$ cat src/rtl/boot_loader.sv
// Length-prefixed, XOR-checksummed program loader: assembles big-endian words from a
// byte stream, writes them to instruction memory and releases the CPU on a verified image.
module boot_loader #(
    parameter logic [31:0] BASE_ADDR = 32'h0000_0000,
    parameter int          MAX_WORDS = 1024,
    parameter int          COUNT_W   = 16
) (
    input  logic               clock,
    input  logic               reset,
    input  logic               rx_valid,
    input  logic [7:0]         rx_data,
    output logic               rx_ready,
    output logic               mem_write_enable,
    output logic [31:0]        mem_addr,
    output logic [31:0]        mem_write_data,
    output logic [3:0]         mem_select_signal,
    output logic               cpu_reset,
    output logic               load_done,
    output logic               load_error,
    output logic [COUNT_W-1:0] words_loaded
);

    typedef enum logic [2:0] {
        S_LEN,
        S_DATA,
        S_CHECK,
        S_DONE,
        S_ERROR
    } state_e;

    localparam logic [31:0] MAX_N = 32'(MAX_WORDS);

    state_e             state_q, state_d;
    logic [1:0]         byte_idx_q, byte_idx_d;
    logic [31:0]        len_q, len_d;
    logic [23:0]        word_q, word_d;
    logic [7:0]         checksum_q, checksum_d;
    logic [COUNT_W-1:0] words_loaded_q, words_loaded_d;
    logic               we_q, we_d;
    logic [31:0]        addr_q, addr_d;
    logic [31:0]        wdata_q, wdata_d;
    logic [3:0]         sel_q, sel_d;
    logic               cpu_reset_q, cpu_reset_d;
    logic               done_q, done_d;
    logic               error_q, error_d;

    logic        accept;
    logic [31:0] len_shift;
    logic [31:0] word_shift;

    assign rx_ready   = (state_q == S_LEN) || (state_q == S_DATA) || (state_q == S_CHECK);
    assign accept     = rx_valid && rx_ready;
    assign len_shift  = {len_q[23:0], rx_data};
    assign word_shift = {word_q, rx_data};

    // NOTE: every _d gets a default before the case so no path leaves one unassigned,
    // which would otherwise infer a latch.
    always_comb begin
        state_d        = state_q;
        byte_idx_d     = byte_idx_q;
        len_d          = len_q;
        word_d         = word_q;
        checksum_d     = checksum_q;
        words_loaded_d = words_loaded_q;
        we_d           = 1'b0;
        addr_d         = addr_q;
        wdata_d        = wdata_q;
        sel_d          = 4'b0000;
        cpu_reset_d    = cpu_reset_q;
        done_d         = done_q;
        error_d        = error_q;

        unique case (state_q)
            S_LEN: begin
                if (accept) begin
                    len_d      = len_shift;
                    byte_idx_d = byte_idx_q + 2'd1;
                    if (byte_idx_q == 2'd3) begin
                        if (len_shift > MAX_N) begin
                            state_d = S_ERROR;
                            error_d = 1'b1;
                        end else if (len_shift == 32'd0) begin
                            state_d = S_CHECK;
                        end else begin
                            state_d = S_DATA;
                        end
                    end
                end
            end
            S_DATA: begin
                if (accept) begin
                    word_d     = word_shift[23:0];
                    checksum_d = checksum_q ^ rx_data;
                    byte_idx_d = byte_idx_q + 2'd1;
                    if (byte_idx_q == 2'd3) begin
                        // Word complete: strobe the write and count it in the same cycle.
                        we_d           = 1'b1;
                        addr_d         = BASE_ADDR + (32'(words_loaded_q) << 2);
                        wdata_d        = word_shift;
                        sel_d          = 4'b1111;
                        words_loaded_d = words_loaded_q + COUNT_W'(1);
                        if (32'(words_loaded_q) + 32'd1 == len_q) begin
                            state_d = S_CHECK;
                        end
                    end
                end
            end
            S_CHECK: begin
                if (accept) begin
                    if (rx_data == checksum_q) begin
                        state_d     = S_DONE;
                        done_d      = 1'b1;
                        cpu_reset_d = 1'b0;
                    end else begin
                        state_d = S_ERROR;
                        error_d = 1'b1;
                    end
                end
            end
            S_DONE, S_ERROR: begin
            end
            default: begin
                state_d = S_ERROR;
                error_d = 1'b1;
            end
        endcase
    end

    // NOTE: sequential state is updated only with non-blocking assignments so every
    // register samples the pre-edge value of every other register.
    always_ff @(posedge clock or posedge reset) begin
        if (reset) begin
            state_q        <= S_LEN;
            byte_idx_q     <= 2'd0;
            len_q          <= 32'd0;
            word_q         <= 24'd0;
            checksum_q     <= 8'd0;
            words_loaded_q <= '0;
            we_q           <= 1'b0;
            addr_q         <= BASE_ADDR;
            wdata_q        <= 32'd0;
            sel_q          <= 4'b0000;
            cpu_reset_q    <= 1'b1;
            done_q         <= 1'b0;
            error_q        <= 1'b0;
        end else begin
            state_q        <= state_d;
            byte_idx_q     <= byte_idx_d;
            len_q          <= len_d;
            word_q         <= word_d;
            checksum_q     <= checksum_d;
            words_loaded_q <= words_loaded_d;
            we_q           <= we_d;
            addr_q         <= addr_d;
            wdata_q        <= wdata_d;
            sel_q          <= sel_d;
            cpu_reset_q    <= cpu_reset_d;
            done_q         <= done_d;
            error_q        <= error_d;
        end
    end

    assign mem_write_enable  = we_q;
    assign mem_addr          = addr_q;
    assign mem_write_data    = wdata_q;
    assign mem_select_signal = sel_q;
    assign cpu_reset         = cpu_reset_q;
    assign load_done         = done_q;
    assign load_error        = error_q;
    assign words_loaded      = words_loaded_q;

endmodule
$ cat config.mk
export PLATFORM = asap7
export DESIGN_NAME = boot_loader
export DESIGN_NICKNAME = d
export VERILOG_FILES = /design/src/rtl/boot_loader.sv
export SDC_FILE = /design/constraint.sdc
export NUM_CORES = 1
export LEC_CHECK = 0
export BUFFER_PORTS_ARGS = -buffer_cell BUFx2_ASAP7_75t_R
export CAP_MARGIN = 20
export CORE_MARGIN = 1
export CORE_UTILIZATION = 40
export CORNER = BC
export DETAILED_ROUTE_END_ITERATION = 8
export GPL_TIMING_DRIVEN = 0
export SYNTH_ARGS = -nofsm -noshare
export SYNTH_HDL_FRONTEND = slang
export SYNTH_SLANG_ARGS = --single-unit
$ cat constraint.sdc
# times in ps, capacitances in fF
create_clock -name clock -period 410 [get_ports clock]
set_clock_uncertainty 10 [all_clocks]
set_input_delay 61.5 -clock clock [delete_from_list [all_inputs] [get_ports clock]]
set_output_delay 61.5 -clock clock [all_outputs]
set_load 2 [all_outputs]
==> reports/summary.txt, run 1 <==
Total power = 0.911 mW
Post-synthesis sequential area ratio = 0.521
Pre-antenna DRT Iters = 3
Hold slack = 2.07 ps
Crit-path max FO = 10
Pin slew with the least headroom to its limit = 136 ps
1st-iter DRT viols = 205
Vias in the first global route = 6043
Share of cells above drive strength 1 = 0.360
Gp weighted congestion = 0.559
Die W = 17.8 um
Sequential power share = 0.389
DIE HEIGHT = 17.8 um
M3 WL post-DR = 971 um
Worst-case vdd ir drop = 3.15 mV
Final cell count without fillers = 1039
Fin. max-slew vios = 0
Clock Tree Buf Depth = 2
Final core utilization = 0.494
Die Area = 316 um2
DR WL M4 = 137 um
Ant diodes = 0
Initial Utilization = 0.405
Gate power share = 0.043
Period utilization = 0.708
Relative max-transition margin = 0.575
Area contributors post-synth = DFFASRHQNx1 (52%), OA21x2 (7.7%), XNOR2x2 (6.0%)
Vias = 6625
Post-detail-place hpwl = 1.56 mm
Top sig layer = M5
Psw = 0.251 mW
CP Capture Type = flop
Residual DRC = 0
Pre-CTS WS = 112 ps
Critical Path RT = 447 ps
CP arrival = 327 ps
Synthesized area per cell = 0.152 um2
Crit. path cell count = 9
Final wirelength = 2.04 mm
Status = completed
Final setup viols = 0
Synth warn = 1
CTS H-tree depth = 4
Fin nets = 921
Synth unique cells = 30
Reg clk slew, reported paths = 13 ps
Share of the synthesized area in the top cell type = 0.521
Congestion Overflow GR = 0
Gr usage total = 0.0802
PwrDens = 7500 mW/mm2
Delay-heaviest family, CP = buffers and inverters
Clk Latency, worst-skew pair = 62 ps
CP cell instances = BUFx2 -> AND3x1 -> NAND2x1 -> OR3x1 -> BUFx3 -> INVx2 -> BUFx2 -> BUFx2 -> OA21x2
Placed insts = 1006
Final setup TNS = 0 ps
Critical Path End = mem_write_data[21]
Setup WS post-layout = 120 ps
Clk pwr share = 0.568
CTS Buf Count = 17
Worst hold path type = in2async
Critical Path Start = state_q[1]
Worst setup path class = reg2reg
R2r worst-path depth = 9
Core Region = 246 um2
Antenna Nets Post-Route = 0
Pin count of the biggest net entering global routing = 55
CTS tree = done
RSZ-0062 raised after global routing = no
Finished Cell Area = 122 um2
# clock sinks = 137
First-pass GRT wire length = 3.21 mm
Row count = 58
Dpl cell area = 116 um2
Reg2reg end = mem_write_data[21]
Fmax = 3.45 GHz
Post-CTS setup buffers = 0
MaxCap Viol Count = 0
Wire per inst = 1.97 um
Hold_buf cts = 1
Post-synth top area cell = DFFASRHQNx1
CP bufs+invs = 5
I/O pins = 100
Area delta synth->final = 22.0%
Syn Inst Count = 654
Post-Synthesis Cell Area = 99.6 um2
Top cell by count, worst path = BUFx2
Final Critical Period = 290 ps
Yosys reg bits = 137
Largest stage delay on the critical path = 39 ps
Clock Tree Root = BUFx4
Port Buf Inserts = 83
Net Sw Frac = 0.276
Worst path slowest cell = DFFASRHQNx1
RR Startpoint = state_q[1]
Fin. Hold Viols = 0
Lkg Pwr = 72.3 nW
Setup crit start kind = flop
Wl on M2 = 883 um
Internal power = 0.660 mW
R2r setup slk = 120 ps
Vias/cell = 6.38
# resized after CTS = 0
## per-layer routing
| metal | track usage | up-vias |
|---|---|---|
| M1 | - | 2457 |
| M2 | 0.202 | 3771 |
| M3 | 0.153 | 330 |
| M4 | 0.0197 | 67 |
| M5 | 0.0205 | 0 |
| M6 | 0 | 0 |
| M7 | 0 | - |
## logic make-up after synthesis
group	count (synthesis)	synth area share
compound gates	134	0.145
xor+xnor	51	0.0822
buf+inv	141	0.0796
flops	137	0.521
other cells	2	0.000878
simple gates	189	0.171
## power groups by stage
stage / Combinational (mW) / Sequential (mW) / Clock (mW)
2_1_floorplan: 0.0282 / 0.364 / 0
3_3_place_gp: 0.0359 / 0.365 / 0
4_1_cts: 0.0389 / 0.354 / 0.524
6_report: 0.0392 / 0.354 / 0.518
3_5_place_dp: 0.0387 / 0.362 / 0
5_1_grt: 0.0423 / 0.354 / 0.540
## cells in the final DEF (no fill, tap or decap), types with 7 or more instances in the layout
cell type,n
DFFASRHQNx1,137
TIEHIx1,137
BUFx2,136
INVx1,83
OA21x2,75
NAND2x1,67
AND3x1,52
AOI21x1,41
XNOR2x2,37
OR2x2,17
TIELOx1,16
BUFx10,16
OR3x1,15
XOR2x2,13
AND4x1,10
AND5x1,7
AO21x1,7
AND2x2,7
## cell usage after synthesis, drive strengths merged
cell type    n
AOI21       41
OR5          2
OA21        75
AND4        10
TIELO        1
OR3         17
NOR2         4
AND5         7
AO21         7
OR4          6
OAI22        2
OA211        4
NAND2       67
AND2         7
AO22         1
DFFASRHQN  137
XOR2        13
INV         85
TIEHI        1
AND3        52
XNOR2       38
OAI21        4
BUF         56
OR2         17
## worst reg2reg max path: cells and delay by family, from the launching register on
kind / cells / stage delay [ps]
DFF: 1 / 39
buffers and inverters: 5 / 128
and+or+nand+nor: 3 / 76
AOI/OAI and AO/OA: 1 / 22
## layout make-up
type | count | area, um2
Timing Repair Buffer | 86 | 6.77
Tap cell | 116 | 3.38
Clock buffer | 20 | 4.07
Inverter | 85 | 3.76
Fill cell | 1369 | 125
Buffer | 56 | 4.20
Sequential cell | 137 | 51.9
Multi-Input combinational cell | 374 | 39.7
Clock inverter | 12 | 1.05
Tie cell | 153 | 6.69
## state kept, by name, summed over array words and instances (netlist names), 2 cells and up
| name | flops |
|---|---|
| words_loaded | 16 |
| state_q | 3 |
| len_q | 32 |
| checksum_q | 8 |
| byte_idx_q | 2 |
| word_q | 24 |
| mem_addr | 16 |
| mem_write_data | 32 |
## worst min-delay path by stage
stage	start	endpoint
3_3_place_gp	cpu_reset	cpu_reset
4_1_cts	reset	mem_write_data[30]
3_5_place_dp	load_error	load_error
6_report	reset	mem_write_data[28]
2_1_floorplan	cpu_reset	cpu_reset
5_1_grt	reset	mem_write_data[28]
Power figures use the tool's default switching activity.
==> run 2: changes to the inputs <==
clock period = 280 ps   (was 410 ps; I/O delays follow)
==> run 2 against run 1 <==
Fmax is 6.6% higher. First-iteration DRC count is 8.3% lower. Flip-flop and latch count stayed put. Design area is 1.9% higher. Sequential power is 47% higher. Hold slack better by 1.2 ps.
==> reports/summary.txt, run 2 (synthesis results as in run 1) <==
Vias = 6723 (was 6625)
Setup WS post-layout = 7.80 ps (was 120 ps)
Clock Tree Buf Depth = 2 (unchanged)
Pre-antenna DRT Iters = 3 (unchanged)
Clock Tree Root = BUFx4 (unchanged)
Psw = 0.369 mW (was 0.251 mW)
Relative max-transition margin = 0.562 (was 0.575)
Setup crit start kind = flop (unchanged)
R2r setup slk = 8 ps (was 120 ps)
Congestion Overflow GR = 0 (unchanged)
DIE HEIGHT = 17.8 um (unchanged)
Final setup viols = 0 (unchanged)
Area delta synth->final = 24.2% (was 22.0%)
Pre-CTS WS = -6.39 ps (was 112 ps)
Reg clk slew, reported paths = 13 ps (about the same)
Die Area = 316 um2 (unchanged)
CTS tree = done (unchanged)
PwrDens = 10800 mW/mm2 (was 7500 mW/mm2)
Fin. max-slew vios = 0 (unchanged)
Sequential power share = 0.388 (was 0.389)
Status = completed (unchanged)
Critical Path RT = 317 ps (was 447 ps)
Fin nets = 945 (was 921)
Most frequent cells in the layout = BUFx2 (143), DFFASRHQNx1 (137), TIEHIx1 (137) (was DFFASRHQNx1 (137), TIEHIx1 (137), BUFx2 (136))
CTS Buf Count = 17 (unchanged)
Worst setup path class = reg2reg (unchanged)
Clk pwr share = 0.567 (was 0.568)
I/O pins = 100 (unchanged)
Gp weighted congestion = 0.559 (unchanged)
Clk Latency, worst-skew pair = 62 ps (about the same)
Port Buf Inserts = 83 (unchanged)
Vias/cell = 6.32 (was 6.38)
CP arrival = 309 ps (was 327 ps)
Die W = 17.8 um (unchanged)
Gr usage total = 0.0814 (was 0.0802)
Finished Cell Area = 124 um2 (was 122 um2)
Fin. Hold Viols = 0 (unchanged)
Commonest non-fill, non-tap cell in the layout = BUFx2
# clock sinks = 137 (unchanged)
Core Region = 246 um2 (unchanged)
Vias in the first global route = 6124 (was 6043)
Total power = 1.34 mW (was 0.911 mW)
Share of cells above drive strength 1 = 0.379 (was 0.360)
Final wirelength = 2.10 mm (was 2.04 mm)
Wire per inst = 1.97 um (about the same)
Final setup TNS = 0 ps (unchanged)
CTS H-tree depth = 4 (unchanged)
Pin count of the biggest net entering global routing = 55 (unchanged)
1st-iter DRT viols = 188 (was 205)
Net Sw Frac = 0.276 (about the same)
Gate power share = 0.045 (was 0.043)
Antenna Nets Post-Route = 0 (unchanged)
Ant diodes = 0 (unchanged)
Residual DRC = 0 (unchanged)
Fmax = 3.67 GHz (was 3.45 GHz)
Row count = 58 (unchanged)
Pin slew with the least headroom to its limit = 140 ps (was 136 ps)
Lkg Pwr = 74.8 nW (was 72.3 nW)
Final Critical Period = 272 ps (was 290 ps)
First-pass GRT wire length = 3.26 mm (was 3.21 mm)
Dpl cell area = 116 um2 (unchanged)
Worst hold path type = in2reg (was in2async)
Post-detail-place hpwl = 1.56 mm (unchanged)
Hold slack = 3.25 ps (was 2.07 ps)
MaxCap Viol Count = 0 (unchanged)
Initial Utilization = 0.405 (unchanged)
Worst-case vdd ir drop = 4.76 mV (was 3.15 mV)
Internal power = 0.969 mW (was 0.660 mW)
CP Capture Type = flop (unchanged)
Period utilization = 0.972 (was 0.708)
Crit-path max FO = 5 (was 10)
RSZ-0062 raised after global routing = no (unchanged)
## run 2: cell count changes in the layout (fill, tap and decap cells not counted)
cell	change
AND3x2	+1
AND3x1	-1
AND5x1	-1
NAND2x2	+1
INVx3	+1
INVx2	-1
AND5x2	+1
NAND2x1	-1
BUFx2	+7
BUFx3	+17
## run 2: critical path, cell delays in order (launching register included)
cell and delay (ps):
DFFASRHQNx1 45, BUFx6f 18, OR4x2 33, BUFx3 16
OR3x1 22, XNOR2x2 22, AND3x1 19, OA211x2 21
AND5x2 31, OA21x2 18
## run 2: layout make-up
cell class	count	area, um2
inverters	85	3.78
well taps	116	3.38
plain buffers	56	4.27
multi-input cells	374	39.9
fillers	1358	122
tie cells	153	6.69
repair buffers	110	8.69
clock buffers	20	4.07
clock inverters	12	1.05
flip-flops and latches	137	51.9
## run 2: per-stage QoR
step	instances	util
floorplan	805	-
global placement	1004	0.470
global route	1063	0.503
finish	1063	0.503
detailed placement	1006	0.473
CTS	1057	0.500
## run 2: timing repair
action / 4_1_cts / 5_1_grt
hold buffers: 11 / 1
hold endpoints to repair: 69 / 5
pin swaps: 2 / 3
gates resized for setup: 2 / 7
setup buffers: 8 / 4
gates cloned: 0 / 1
endpoints found under the setup margin: 41 / 49
## run 2: path summary, 6_finish.rpt
path | start | endpoint | cells after the start
min | rx_data[7] | mem_write_data[7] | 3
max | words_loaded[0] | state_q[1] | 9
max in group asynchronous | reset | cpu_reset | 6
max reg2reg | words_loaded[0] | state_q[1] | 9
min in group asynchronous | reset | mem_write_data[28] | 4
min reg2reg | load_error | load_error | 1
## run 2: power groups by stage
stage | clock network [mW] | logic (mW) | registers [mW]
2_1_floorplan | 0 | 0.0412 | 0.533
3_3_place_gp | 0 | 0.0526 | 0.535
3_5_place_dp | 0 | 0.0567 | 0.531
4_1_cts | 0.767 | 0.0600 | 0.518
5_1_grt | 0.790 | 0.0654 | 0.518
6_report | 0.759 | 0.0608 | 0.519
## run 2: per-layer routing
layer	wire (um)	part of all wire	up-vias	GRT usage
M2	908	0.43	3804	0.206
M5	49	0.023	0	0.0205
M6	0	0	0	0
M1	-	-	2505	-
M4	147	0.070	67	0.0194
M7	0	0	-	0
M3	989	0.47	347	0.156
==> run 3: changes to the inputs <==
CORE_UTILIZATION = 55   (was 40)
PLACE_DENSITY = 0.78   (was not set)
SETUP_SLACK_MARGIN = 50.0   (was not set)
==> run 3 against run 2 <==
First-iteration DRC count decreased by 15%. Utilization increased by 21 points. Clock power increased by 4.3%. Critical path type unchanged. Global-route usage increased by 2.8 points. Register-to-register slack improved by 5 ps. Critical path depth decreased by 1. Flip-flop and latch count unchanged.
==> reports/summary.txt, run 3 (synthesis results as in run 1) <==
Status = completed (unchanged)
CTS tree = done (unchanged)
DR WL M4 = 244 um (was 147 um)
Clock Tree Buf Depth = 2 (unchanged)
Share of cells above drive strength 1 = 0.394 (was 0.379)
First-pass GRT wire length = 3.35 mm (was 3.26 mm)
Antenna Nets Post-Route = 0 (unchanged)
Crit-path max FO = 4 (was 5)
Top sig layer = M5 (unchanged)
Initial Utilization = 0.562 (was 0.405)
Placed insts = 988 (was 1006)
CTS Buf Count = 17 (unchanged)
Pin count of the biggest net entering global routing = 61 (was 55)
Critical Path RT = 320 ps (was 317 ps)
Gp weighted congestion = 0.573 (was 0.559)
Fin nets = 967 (was 945)
Final cell count without fillers = 1067 (was 1063)
Dpl cell area = 116 um2 (about the same)
DIE HEIGHT = 15.5 um (was 17.8 um)
Port Buf Inserts = 83 (unchanged)
PwrDens = 10800 mW/mm2 (about the same)
Die Area = 239 um2 (was 316 um2)
Setup WS post-layout = 13.0 ps (was 7.80 ps)
Fin. max-slew vios = 0 (unchanged)
Final Critical Period = 267 ps (was 272 ps)
Congestion Overflow GR = 0 (unchanged)
Vias in the first global route = 6511 (was 6124)
Row count = 49 (was 58)
CP arrival = 307 ps (was 309 ps)
Ant diodes = 0 (unchanged)
Area delta synth->final = 27.2% (was 24.2%)
Clk Latency, worst-skew pair = 66 ps (was 62 ps)
I/O pins = 100 (unchanged)
Final wirelength = 2.11 mm (was 2.10 mm)
1st-iter DRT viols = 159 (was 188)
Pin slew with the least headroom to its limit = 128 ps (was 140 ps)
Pre-CTS WS = 4.10 ps (was -6.39 ps)
Die W = 15.5 um (was 17.8 um)
RSZ-0062 raised after global routing = yes (was no)
Worst hold path type = in2reg (unchanged)
Period utilization = 0.954 (was 0.972)
# clock sinks = 137 (unchanged)
Clock Tree Root = BUFx4 (unchanged)
Worst setup path class = reg2reg (unchanged)
Vias/cell = 6.60 (was 6.32)
Final setup viols = 0 (unchanged)
Hold slack = 2.96 ps (was 3.25 ps)
CP cell instances = BUFx3 -> XNOR2x2 -> XNOR2x2 -> AND5x1 -> AND5x1 -> OA211x2 -> AND5x2 -> OA21x2 (was BUFx6f -> OR4x2 -> BUFx3 -> OR3x1 -> XNOR2x2 -> AND3x1 -> OA211x2 -> AND5x2 -> OA21x2)
MaxCap Viol Count = 0 (unchanged)
Final setup TNS = 0 ps (unchanged)
Most frequent cells in the layout = BUFx2 (138), DFFASRHQNx1 (137), TIEHIx1 (137) (was BUFx2 (143), DFFASRHQNx1 (137), TIEHIx1 (137))
Core Region = 177 um2 (was 246 um2)
Total power = 1.37 mW (was 1.34 mW)
Gr usage total = 0.109 (was 0.0814)
Pre-antenna DRT Iters = 4 (was 3)
Commonest non-fill, non-tap cell in the layout = BUFx2 (unchanged)
Relative max-transition margin = 0.600 (was 0.562)
Reg clk slew, reported paths = 11 ps (was 13 ps)
Final core utilization = 0.715 (was 0.503)
Worst path slowest cell = DFFASRHQNx1 (unchanged)
Worst-case vdd ir drop = 3.76 mV (was 4.76 mV)
Vias = 7043 (was 6723)
Setup crit start kind = flop (unchanged)
Fmax = 3.74 GHz (was 3.67 GHz)
Finished Cell Area = 127 um2 (was 124 um2)
CTS H-tree depth = 4 (unchanged)
Wire per inst = 1.98 um (was 1.97 um)
Largest stage delay on the critical path = 45 ps (about the same)
Post-detail-place hpwl = 1.52 mm (was 1.56 mm)
Fin. Hold Viols = 0 (unchanged)
Wl on M2 = 723 um (was 908 um)
Lkg Pwr = 80.4 nW (was 74.8 nW)
M3 WL post-DR = 1.08 mm (was 989 um)
Residual DRC = 0 (unchanged)
CP Capture Type = flop (unchanged)
[run 3: power breakdown]
group | leakage [nW] | switching [mW] | internal (mW)
registers | 15.8 | 0 | 0.519
clock network | 4.96 | 0.306 | 0.486
logic | 59.6 | 0.0455 | 0.0172
total | 80.4 | 0.351 | 1.02
[run 3: cell type report]
type	count	area, um2
Sequential cell	137	51.9
Fill cell	875	50.5
Multi-Input combinational cell	374	40.1
Timing Repair Buffer	131	10.5
Tie cell	153	6.69
Buffer	56	5.26
Clock buffer	24	4.72
Inverter	85	3.85
Tap cell	98	2.86
Clock inverter	8	0.671
Timing Repair inverter	1	0.0875
[run 3: worst paths after layout]
check | start | to | slack (ps) | cells past startpoint
min in group asynchronous | reset | mem_addr[10] | 6 | 4
worst max-delay path | words_loaded[2] | state_q[1] | 13 | 8
worst min register to register | cpu_reset | cpu_reset | 28 | 1
worst max register to register | words_loaded[2] | state_q[1] | 13 | 8
max in group asynchronous | reset | cpu_reset | 145 | 5
worst min-delay path | rx_data[6] | len_q[6] | 3 | 3
[run 3: what timing repair did]
action	4_1_cts	5_1_grt
hold endpoints to repair	58	4
hold buffers	13	3
pin swaps	9	5
cloned	0	2
gates resized for setup	32	4
endpoints found under the setup margin	62	61
setup buffers	20	9
[run 3: layer usage]
metal,vias up,GRT usage
M1,2549,-
M2,3918,0.249
M3,505,0.223
M4,71,0.0311
M5,0,0.0329
M6,0,0
M7,-,0
[run 3: critical path, delay by kind of cell (launching register included)]
family	cells	cell delay, ps
compound gates	2	39
xor+xnor	2	47
buf+inv	1	19
flops	1	45
simple gates	3	94
